`src/rtl/ac_div_16by8.sv`:
```
// ac_div_16by8 -- sequential restoring divider, 16-bit dividend by 8-bit divisor.
//
// Maps multiplier-width products back to operand space. It resolves one
// quotient bit per clock and returns an 8-bit quotient and an 8-bit remainder.
//
// Ports:
//   clk, rst_n             single rising-edge clock, asynchronous active-low reset
//   in_valid / in_ready    operand handshake (dividend[15:0], divisor[7:0])
//   out_valid / out_ready  result handshake (quotient, remainder, ovf, dbz)
//   ovf                    quotient would not fit in 8 bits (quotient=FF, remainder=00)
//   dbz                    divisor was zero (quotient=FF, remainder=00)
//
// Handshake: a transfer happens on any rising edge where valid and ready are
// both high. Once valid is raised, the payload holds until that edge. in_ready
// is high only in IDLE. out_valid is high only in DONE. So accept and complete
// never share an edge, and in_valid is ignored while a division is in flight.
//
// Optional build macro ACCA_DIV_APPROX_EN: the divider stops after
// 8-DROP_BITS iterations. The low DROP_BITS quotient bits read as zero and the
// remainder reads as zero. Without the macro, DROP_BITS has no effect.
module ac_div_16by8 #(
   parameter int DROP_BITS = 2
) (
   input  logic        clk,
   input  logic        rst_n,
   input  logic        in_valid,
   output logic        in_ready,
   input  logic [15:0] dividend,
   input  logic [7:0]  divisor,
   output logic        out_valid,
   input  logic        out_ready,
   output logic [7:0]  quotient,
   output logic [7:0]  remainder,
   output logic        ovf,
   output logic        dbz
);

`ifdef ACCA_DIV_APPROX_EN
   localparam bit APPROX = 1'b1;
`else
   localparam bit APPROX = 1'b0;
`endif

   // Counter value of the final iteration.
   localparam logic [2:0] LAST_CNT = APPROX ? 3'(DROP_BITS) : 3'd0;

   typedef enum logic [1:0] {
      IDLE = 2'd0,
      CALC = 2'd1,
      DONE = 2'd2
   } state_t;

   state_t      state, state_nx;
   logic [2:0]  cnt, cnt_nx;
   logic [8:0]  r, r_nx;           // 9-bit partial remainder, so the compare cannot overflow
   logic [7:0]  q, q_nx;
   logic [7:0]  dvd_lo, dvd_lo_nx; // only the low byte is shifted in during CALC
   logic [7:0]  dvs, dvs_nx;
   logic [1:0]  early, early_nx;   // {ovf, dbz} decided at accept
   logic [7:0]  quo_nx, rem_nx;
   logic        ovf_nx, dbz_nx;
   logic [8:0]  r_sh, r_sub;
   logic        ge;

   assign in_ready  = (state == IDLE);
   assign out_valid = (state == DONE);

   always_comb begin
      state_nx  = state;
      cnt_nx    = cnt;
      r_nx      = r;
      q_nx      = q;
      dvd_lo_nx = dvd_lo;
      dvs_nx    = dvs;
      early_nx  = early;
      quo_nx    = quotient;
      rem_nx    = remainder;
      ovf_nx    = ovf;
      dbz_nx    = dbz;
      r_sh      = {r[7:0], dvd_lo[cnt]};
      r_sub     = r_sh - {1'b0, dvs};
      ge        = (r_sh >= {1'b0, dvs});

      case (state)
         IDLE: begin
            if (in_valid) begin
               dvd_lo_nx = dividend[7:0];
               dvs_nx    = divisor;
               q_nx      = 8'h00;
               cnt_nx    = 3'd7;
               r_nx      = {1'b0, dividend[15:8]};
               state_nx  = CALC;
               if (divisor == 8'h00)
                  early_nx = 2'b01;
               else if (dividend[15:8] >= divisor)
                  early_nx = 2'b10;
               else
                  early_nx = 2'b00;
            end
         end
         CALC: begin
            if (early != 2'b00) begin
               // The flag outcome was decided at accept. It is published one
               // edge later, so flagged results have a fixed one-cycle latency.
               quo_nx   = 8'hFF;
               rem_nx   = 8'h00;
               ovf_nx   = early[1];
               dbz_nx   = early[0];
               state_nx = DONE;
            end else begin
               r_nx      = ge ? r_sub : r_sh;
               q_nx[cnt] = ge;
               if (cnt == LAST_CNT) begin
                  quo_nx   = q_nx;
                  rem_nx   = APPROX ? 8'h00 : r_nx[7:0];
                  ovf_nx   = 1'b0;
                  dbz_nx   = 1'b0;
                  state_nx = DONE;
               end else begin
                  cnt_nx = cnt - 3'd1;
               end
            end
         end
         DONE: begin
            if (out_ready)
               state_nx = IDLE;
         end
         default: state_nx = IDLE;
      endcase
   end

   always_ff @(posedge clk or negedge rst_n) begin
      if (!rst_n) begin
         state     <= IDLE;
         cnt       <= 3'd0;
         r         <= 9'd0;
         q         <= 8'h00;
         dvd_lo    <= 8'h00;
         dvs       <= 8'h00;
         early     <= 2'b00;
         quotient  <= 8'h00;
         remainder <= 8'h00;
         ovf       <= 1'b0;
         dbz       <= 1'b0;
      end else begin
         state     <= state_nx;
         cnt       <= cnt_nx;
         r         <= r_nx;
         q         <= q_nx;
         dvd_lo    <= dvd_lo_nx;
         dvs       <= dvs_nx;
         early     <= early_nx;
         quotient  <= quo_nx;
         remainder <= rem_nx;
         ovf       <= ovf_nx;
         dbz       <= dbz_nx;
      end
   end

endmodule

```
`config.mk`:
```
export PLATFORM = asap7
export DESIGN_NAME = ac_div_16by8
export DESIGN_NICKNAME = d
export VERILOG_FILES = /design/src/rtl/ac_div_16by8.sv
export SDC_FILE = /design/constraint.sdc
export NUM_CORES = 1
export LEC_CHECK = 0
export BUFFER_PORTS_ARGS = -buffer_cell BUFx4_ASAP7_75t_R
export CORE_MARGIN = 3
export CORE_UTILIZATION = 59
export CORNER = WC
export DETAILED_ROUTE_END_ITERATION = 6
export HOLD_SLACK_MARGIN = 6.0
export PLACE_DENSITY = 0.82
export SYNTH_ARGS = -nofsm -noshare
export SYNTH_HDL_FRONTEND = slang
export SYNTH_SLANG_ARGS = --single-unit
```
`constraint.sdc`:
```
# times in ps, capacitances in fF
create_clock -name clk -period 960 [get_ports clk]
set_clock_uncertainty 20 [all_clocks]
set_input_delay 0 -clock clk [delete_from_list [all_inputs] [get_ports clk]]
set_output_delay 0 -clock clk [all_outputs]
set_load 5 [all_outputs]
```
==> metrics.txt, run 1 <==
H-Tree Depth 2; CP dominant cell by count AO21x1; Remaining DRCs 0; Fin. Hold Viols 0; Die Area 243 um2; Initial DRC Count 196; clock sinks 56; Synth cell types 41; CP arrival 867 ps; NumNets Final 603; vias per cell 7.20; clk root buf BUFx2; crit-path leading delay family compound AO/OA/AOI/OAI gates; fin util 0.785; HP Class input port to flop; setup TNS 0 ps; leakage 694 nW; RSZ-0062 raised after global routing no; GPL Wtd Cong 0.628; vias in the first global route 4083; Worst path depth 12; Worst path slowest cell DFFASRHQNx1; switch share 0.447; Clock Latency Late Sink 94 ps; area of the multi-input gates 28.0 um2; cell area after synthesis 54.4 um2; Slew @ Worst Pin 236 ps; CTS tree done; CP Class flop to flop; clock power share 0.075; buffers plus inverters on the worst setup path 2; sequential fraction of the synthesis area 0.390; status complete, no violations; Vias 4628; CTS buffer count 5; final setup violation count 0; die width 15.6 um; pwr dens 5220 mW/mm2; fmax 1260 MHz; first-pass GRT wire length 2150 um; internal power 0.000198 W; yosys warns 1; Rows 34; max cap viols 0; Psw 0.000161 W; Area contributors post-synth DFFASRHQNx1 (39%), AO21x1 (7.2%), INVx1 (4.3%); Mapped Cells 401; Data required, critical path 1031 ps; post-CTS setup buffers 0; antenna cells 0; combinational power share 0.663; CTS Hold Buffers Added 90; Max Root-Sink Buffers 2; Rel. slew slack 0.262; TritonRoute pass-1 iters 4; Port-buffer cells 47; fillcell total 387; Reg clk slew, reported paths 82 ps; Avg Cell Area, Syn 0.136 um2; fin crit share 0.829; largest net degree at the start of global routing 57; FF-to-FF End r[6]$_DFFE_PN0P_; Pins Over Slew Limit 0; CP Capture Type flop; CP max stage delay 169 ps; wire per inst 2.16 um; #FFs+latches synth 56; Worst Path Max Fanout 14; DP Wirelength 898 um; Die Height 15.6 um; total global-route track usage 0.0662; peak supply drop 1.62 mV; Worst Reg-to-Reg Cells 12; share of post-route cells with drive strength above 1 0.403; IO Pins 48; R2R Path Start cnt[1]$_DFFE_PN0P_; Syn-to-layout area delta 26.7%; initial core utilization 0.620; cell taking the most area after synthesis DFFASRHQNx1; DRT Wirelength 1390 um; share of Yosys cell area claimed by the top area cell type 0.390; DRT antenna net count 0; core area 87.7 um2; CP startpoint kind flop; Worst Setup SP cnt[1]$_DFFE_PN0P_; Period minus WS final 796 ps; Seq pwr share 0.262; critical path, cell by cell INVx2 > AO21x1 > AOI211x1 > AO21x1 > FAx1 > INVx1 > MAJx2 > AO221x1 > NAND2x1 > XNOR2x2 > OR4x1 > OA211x2; CP endpoint r[6]$_DFFE_PN0P_; FF+latch area 21.2 um2; reg-to-reg slack, setup 164 ps; grt ovf 0
-- power groups by stage --
stage | clock [W] | sequential [W] | combinational (W)
floorplan | 0 | 0.0000883 | 0.000206
global placement | 0 | 0.0000942 | 0.000217
detailed placement | 0 | 0.0000950 | 0.000218
CTS | 0.0000267 | 0.0000934 | 0.000233
global route | 0.0000282 | 0.0000954 | 0.000247
finish | 0.0000269 | 0.0000944 | 0.000238
-- final cells by class --
| class | instances | area share |
|---|---|---|
| Multi-Input combinational cell | 257 | 0.406 |
| Tap cell | 68 | 0.0288 |
| Inverter | 57 | 0.0370 |
| Clock buffer | 7 | 0.00931 |
| Timing Repair Buffer | 141 | 0.171 |
| Sequential cell | 56 | 0.308 |
| Tie cell | 56 | 0.0355 |
| Clock inverter | 1 | 0.00465 |
-- worst min path at each step --
| stage | from | endpoint | depth (start not counted) |
|---|---|---|---|
| 5_1_grt | dividend[10] | r[2]$_DFFE_PN0P_ | 5 |
| 6_report | dividend[15] | r[7]$_DFFE_PN0P_ | 6 |
| 4_1_cts | dividend[10] | r[2]$_DFFE_PN0P_ | 5 |
| 3_3_place_gp | dividend[4] | dvd_lo[4]$_DFFE_PN0P_ | 2 |
| 3_5_place_dp | dividend[7] | dvd_lo[7]$_DFFE_PN0P_ | 2 |
| 2_1_floorplan | rst_n | cnt[0]$_DFFE_PN0P_ | 0 |
-- cells in the final DEF, fill, tap and decap left out, drive strengths merged, types with 8 or more instances in the layout --
master	n
AND2	22
AO21	46
OA21	16
NAND2	13
OR3	12
TIEHI	56
XNOR2	10
DFFASRHQN	56
OA211	8
NOR2	25
AND3	13
AOI21	9
BUF	148
INV	57
AO32	20
-- metal layers --
metal | global-route usage | wire length (um) | vias up
M5 | 0.0136 | 30 | 2
M4 | 0.0353 | 244 | 28
M6 | 0 | 0 | 0
M2 | 0.144 | 456 | 2461
M7 | 0 | 0 | -
M3 | 0.130 | 659 | 454
M1 | - | - | 1683
-- flip-flops by register name, summed over array words and instances, names as in the netlist --
signal,count
q,7
r,8
early,2
remainder,8
dvd_lo,8
dbz,1
state,2
dvs,8
quotient,8
ovf,1
cnt,3
-- cell families after synthesis --
| kind of cell | share of synthesized area |
|---|---|
| other | 0.000804 |
| buffers and inverters | 0.0943 |
| AOI/OAI and AO/OA | 0.285 |
| DFF | 0.390 |
| xor gates and xnor gates | 0.0383 |
| and+or+nand+nor | 0.178 |
| adders and majority gates | 0.0134 |
-- worst reg2reg max path: cells and delay by family, from the launching register on --
| kind | cells | stage delay (ps) |
|---|---|---|
| flip-flops | 1 | 169 |
| AND/OR/NAND/NOR | 2 | 79 |
| XOR/XNOR | 1 | 56 |
| AO/OA/AOI/OAI | 5 | 282 |
| buffers and inverters | 2 | 87 |
| adder cells (fa/ha/maj) | 2 | 101 |
-- cell usage after synthesis --
| cell | instances |
|---|---|
| BUFx8 | 1 |
| AOI221x1 | 2 |
| AO211x2 | 3 |
| AO21x1 | 45 |
| FAx1 | 1 |
| INVx1 | 54 |
| NAND2x1 | 13 |
| OAI21x1 | 1 |
| INVx3 | 1 |
| XNOR2x2 | 10 |
| DFFASRHQNx1 | 56 |
| OA222x2 | 1 |
| OR5x1 | 2 |
| AND4x1 | 5 |
| NAND3x1 | 2 |
| AO21x2 | 1 |
| AO22x1 | 4 |
| INVx2 | 2 |
| TIEHIx1 | 1 |
| AO32x1 | 20 |
| NOR2x1 | 25 |
| OR4x1 | 4 |
| AOI21x1 | 9 |
| OA21x2 | 16 |
| OR3x1 | 12 |
| AO22x2 | 1 |
| AOI22x1 | 7 |
| BUFx6f | 4 |
| NOR3x1 | 1 |
| OA22x2 | 2 |
| MAJx2 | 4 |
| BUFx2 | 25 |
| AO221x1 | 7 |
| AO31x2 | 2 |
| OA211x2 | 8 |
| AND2x2 | 22 |
| XOR2x2 | 3 |
| OR2x2 | 7 |
| OAI22x1 | 2 |
| AND3x1 | 13 |
| AOI211x1 | 2 |
-- through the flow --
stage,cells,area [um2],worst slack (ps),power [W],hold slack [ps]
after floorplan,456,56.8,248,0.000294,-48.2
after global placement,543,61.1,213,0.000311,28.2
after detailed placement,543,61.1,186,0.000313,28.5
after CTS,641,68.8,173,0.000353,7.42
after global routing,643,68.9,149,0.000371,7.01
final,643,68.9,164,0.000360,10.9
Note: power is estimated with default switching activity, not from simulation.
==> inputs of run 2 (changes only) <==
clock period = 743 ps   (was 960 ps; I/O delays follow)
==> run 2 against run 1 <==
Sequential power grew 27%. Critical path depth did not move. Hold slack lost 1.6 ps. Die area stayed put.
==> metrics.txt, run 2 (synthesized netlist as in run 1, its figures left out) <==
status complete, no violations; wire per inst 2.09 um; share of post-route cells with drive strength above 1 0.413; Area after DPL 61.6 um2; core area 87.7 um2; CP arrival 774 ps; CTS tree done; first-pass GRT wire length 2170 um; DP Wirelength 916 um; IO Pins 48; DRT antenna net count 0; H-Tree Depth 2; Worst Setup Slack, final 37.3 ps; CP Capture Type flop; CP Class flop to flop; Vias 4606; NumNets Final 612; critical path, cell by cell INVx1 > AND2x2 > AOI22x1 > AO21x1 > FAx1 > INVx1 > MAJx2 > AO221x1 > NAND2x1 > XNOR2x2 > OR4x1 > OA211x2; Period minus WS final 706 ps; fin crit share 0.950; most frequent cells in the layout BUFx2 (107), DFFASRHQNx1 (56), TIEHIx1 (56), INVx1 (54), BUFx4 (47); fin area 69.6 um2; leakage 706 nW; grt ovf 0; Rel. slew slack 0.348; Remaining DRCs 0; Data required, critical path 812 ps; initial core utilization 0.620; M3 routed WL 658 um; dpl ws 58.7 ps; Fin. Hold Viols 0; antenna cells 0; Reg clk slew, reported paths 90 ps; Port-buffer cells 47; Rows 34; GPL Wtd Cong 0.620; TritonRoute pass-1 iters 4; largest net degree at the start of global routing 57; RSZ-0062 raised after global routing no; Max Root-Sink Buffers 2; Initial DRC Count 141; DRT Wirelength 1360 um; wl on M2 444 um; die width 15.6 um; final setup violation count 0; Syn-to-layout area delta 27.9%; peak supply drop 2.80 mV; total global-route track usage 0.0663; CP max stage delay 152 ps; CP startpoint kind flop; clk root buf BUFx2; M4 wire length 237 um; setup TNS 0 ps; placed cells 549; max cap viols 0; WHS 9.28 ps; Die Area 243 um2; clock sinks 56; Worst path slowest cell DFFASRHQNx1; Clock Latency Late Sink 95 ps; commonest non-fill, non-tap cell in the layout BUFx2; vias per cell 7.06; Die Height 15.6 um; Slew @ Worst Pin 209 ps; pwr dens 6730 mW/mm2; vias in the first global route 4233; CP dominant cell by count INVx1; fmax 1420 MHz; non-filler instance count after layout 652; CTS buffer count 5; HP Class input port to flop; Worst Path Max Fanout 9; Pins Over Slew Limit 0
==> run 2: cell types whose count changed in the layout (fill, tap and decap cells not counted), sizes merged <==
| cell | delta |
|---|---|
| BUF | +8 |
| INV | +1 |
==> run 2: per-layer routing <==
metal  GRT usage  share of wire
M7             0              0
M6             0              0
M5       0.00908          0.016
M4        0.0342           0.17
M3         0.135           0.48
M2         0.144           0.33
==> run 2: cell type report <==
class                      count  area, um2
multi-input combinational    257       28.0
clock inverter                 2      0.408
inverter                      57       2.55
sequential                    56       21.2
fill                         375       18.2
clock buffer                   6      0.569
tie                           56       2.45
tap                           68       1.98
timing repair buffer         150       12.4
==> run 2: final timing paths <==
check / end / cells after the start / slack (ps) / from
hold / removal: state[1]$_DFFE_PN0P_ / 7 / 9 / out_ready
setup reg to reg: r[6]$_DFFE_PN0P_ / 12 / 37 / cnt[0]$_DFFE_PN0P_
min in group asynchronous: quotient[5]$_DFFE_PN0P_ / 7 / 28 / rst_n
setup / recovery: r[6]$_DFFE_PN0P_ / 12 / 37 / cnt[0]$_DFFE_PN0P_
hold reg to reg: quotient[6]$_DFFE_PN0P_ / 1 / 57 / q[6]$_DFFE_PN0P_
max in group asynchronous: dvs[3]$_DFFE_PN0P_ / 7 / 619 / rst_n
==> run 2: what timing repair did <==
action / CTS / global route
hold endpoints to repair: 83 / 2
hold buffers: 94 / 1
setup buffers: 0 / 0
==> run 2: stage by stage <==
stage                     total power (W)   util
after floorplan                  0.000380      -
after global placement           0.000403  0.702
after detailed placement         0.000407  0.702
after CTS                        0.000461  0.792
after global routing             0.000485  0.793
final                            0.000468  0.793
==> run 2: power by group <==
group	internal, W	switching, W
clock	0.0000116	0.0000235
sequential	0.0000920	0.0000281
combinational	0.000156	0.000156
total	0.000260	0.000208
==> run 2: worst max-delay path: cells and delay by family, from the launching register on <==
| family | cells | cell delay [ps] |
|---|---|---|
| adder cells (fa/ha/maj) | 2 | 99 |
| XOR/XNOR | 1 | 56 |
| AO/OA/AOI/OAI | 4 | 169 |
| buffers and inverters | 2 | 80 |
| AND/OR/NAND/NOR | 3 | 124 |
| flip-flops | 1 | 152 |
==> inputs of run 3 (changes only) <==
CORE_MARGIN = unset   (was 3)
==> run 3 against run 2 <==
Final area down 0.63%. Clock-buffer cell count unchanged. Register-to-register slack better by 6 ps. Setup slack better by 6.0 ps. Largest power group unchanged. Clock power down 12%. Routed wire length down 7.6%. Critical path depth unchanged. Total power down 1.1%.
==> metrics.txt, run 3 (synthesized netlist as in run 1, its figures left out) <==
status complete, no violations; Area after DPL 61.6 um2; wire per inst 1.93 um; Pins Over Slew Limit 0; peak supply drop 2.40 mV; M3 Track Usage GR 0.239; most frequent cells in the layout BUFx2 (106), DFFASRHQNx1 (56), TIEHIx1 (56), INVx1 (54), BUFx4 (47); Clock Latency Late Sink 94 ps; vias in the first global route 4122; Remaining DRCs 0; Worst Path Max Fanout 10; Reg clk slew, reported paths 86 ps; CP Capture Type flop; Max Root-Sink Buffers 2; commonest non-fill, non-tap cell in the layout BUFx2; Vias 4610; fin area 69.2 um2; CP max stage delay 128 ps; H-Tree Depth 2; Rel. slew slack 0.378; Period minus WS final 700 ps; GR peak layer M2; Rows 35; CTS tree done; setup TNS 0 ps; largest net degree at the start of global routing 57; GRT M2 Usage 0.270; IO Pins 48; RSZ-0062 raised after global routing no; HP Class input port to flop; fmax 1430 MHz; leakage 700 nW; CP arrival 769 ps; total global-route track usage 0.115; CP Class flop to flop; Initial DRC Count 144; NumNets Final 610; max cap viols 0; first-pass GRT wire length 2050 um; TritonRoute pass-1 iters 4; vias per cell 7.07; Port-buffer cells 47; Fin. Hold Viols 0; clk root buf BUFx2; grt ovf 0; clock sinks 56; M4 Resource Use GR 0.0293; final setup violation count 0; Slew @ Worst Pin 199 ps; Worst path slowest cell DFFASRHQNx1; Data required, critical path 812 ps; pwr dens 6690 mW/mm2; Pwr Total 0.000463 W; fin crit share 0.942; Syn-to-layout area delta 27.1%; core area 90.3 um2; CTS buffer count 5; DP Wirelength 813 um; buffers plus inverters on the worst setup path 2; CP startpoint kind flop; share of post-route cells with drive strength above 1 0.411; Die Height 11.6 um; critical path, cell by cell BUFx2 > AND4x1 > AOI211x1 > AO21x1 > FAx1 > INVx1 > MAJx2 > AO221x1 > NAND2x1 > XNOR2x2 > OR4x1 > OA211x2; DRT antenna net count 0; initial core utilization 0.602; antenna cells 0; GPL Wtd Cong 0.604; crit-path leading delay family compound AO/OA/AOI/OAI gates; die width 11.6 um; Die Area 135 um2; DRT Wirelength 1260 um
## run 3: cell types whose count changed in the layout (fill, tap and decap cells not counted), sizes merged
cell	delta
INV	+1
CKINVDC	-1
BUF	-2
## run 3: worst paths after layout
check,start,end,slack (ps),cells after the start
worst min-delay path,dividend[10],r[2]$_DFFE_PN0P_,9,5
worst max-delay path,cnt[1]$_DFFE_PN0P_,r[6]$_DFFE_PN0P_,43,12
min in group asynchronous,rst_n,dvd_lo[1]$_DFFE_PN0P_,10,6
max in group asynchronous,rst_n,remainder[7]$_DFFE_PN0P_,634,6
worst min register to register,q[7]$_DFFE_PN0P_,quotient[7]$_DFFE_PN0P_,60,1
worst max register to register,cnt[1]$_DFFE_PN0P_,r[6]$_DFFE_PN0P_,43,12
## run 3: report_power, final
part	internal, W	switching (W)
logic	0.000156	0.000156
registers	0.0000919	0.0000283
clock network	0.00000789	0.0000228
## run 3: what timing repair did
item | CTS | global route
hold endpoints to repair | 83 | 0
hold buffers | 93 | 0
setup buffers | 0 | 0
## run 3: per-layer routing
metal  share of wire  wire (um)
M7                 0          0
M2              0.35        435
M6                 0          0
M3              0.50        628
M5             0.020         25
M4              0.14        171
## run 3: tightest hold or removal path: cells and delay by family
| family | cells | cell delay, ps |
|---|---|---|
| buffers and inverters | 3 | 90 |
| AO/OA/AOI/OAI | 2 | 68 |
## run 3: metrics by stage
step                      worst slack [ps]  hold slack (ps)   util  cells
after global routing                  29.9             8.24  0.766    652
after global placement                72.2             28.1  0.682    551
after floorplan                       30.8            -48.2      -    456
final                                 43.3             9.39  0.766    652
after detailed placement              63.2             28.4  0.682    551
after CTS                             50.0             7.69  0.766    652
## run 3: final cells by class
| class | count | area, um2 |
|---|---|---|
| repair buffers | 148 | 12.3 |
| tie cells | 56 | 2.45 |
| clock inverters | 2 | 0.190 |
| inverters | 57 | 2.55 |
| clock buffers | 6 | 0.437 |
| flip-flops and latches | 56 | 21.2 |
| well taps | 70 | 2.04 |
| fillers | 388 | 21.2 |
| multi-input cells | 257 | 28.0 |
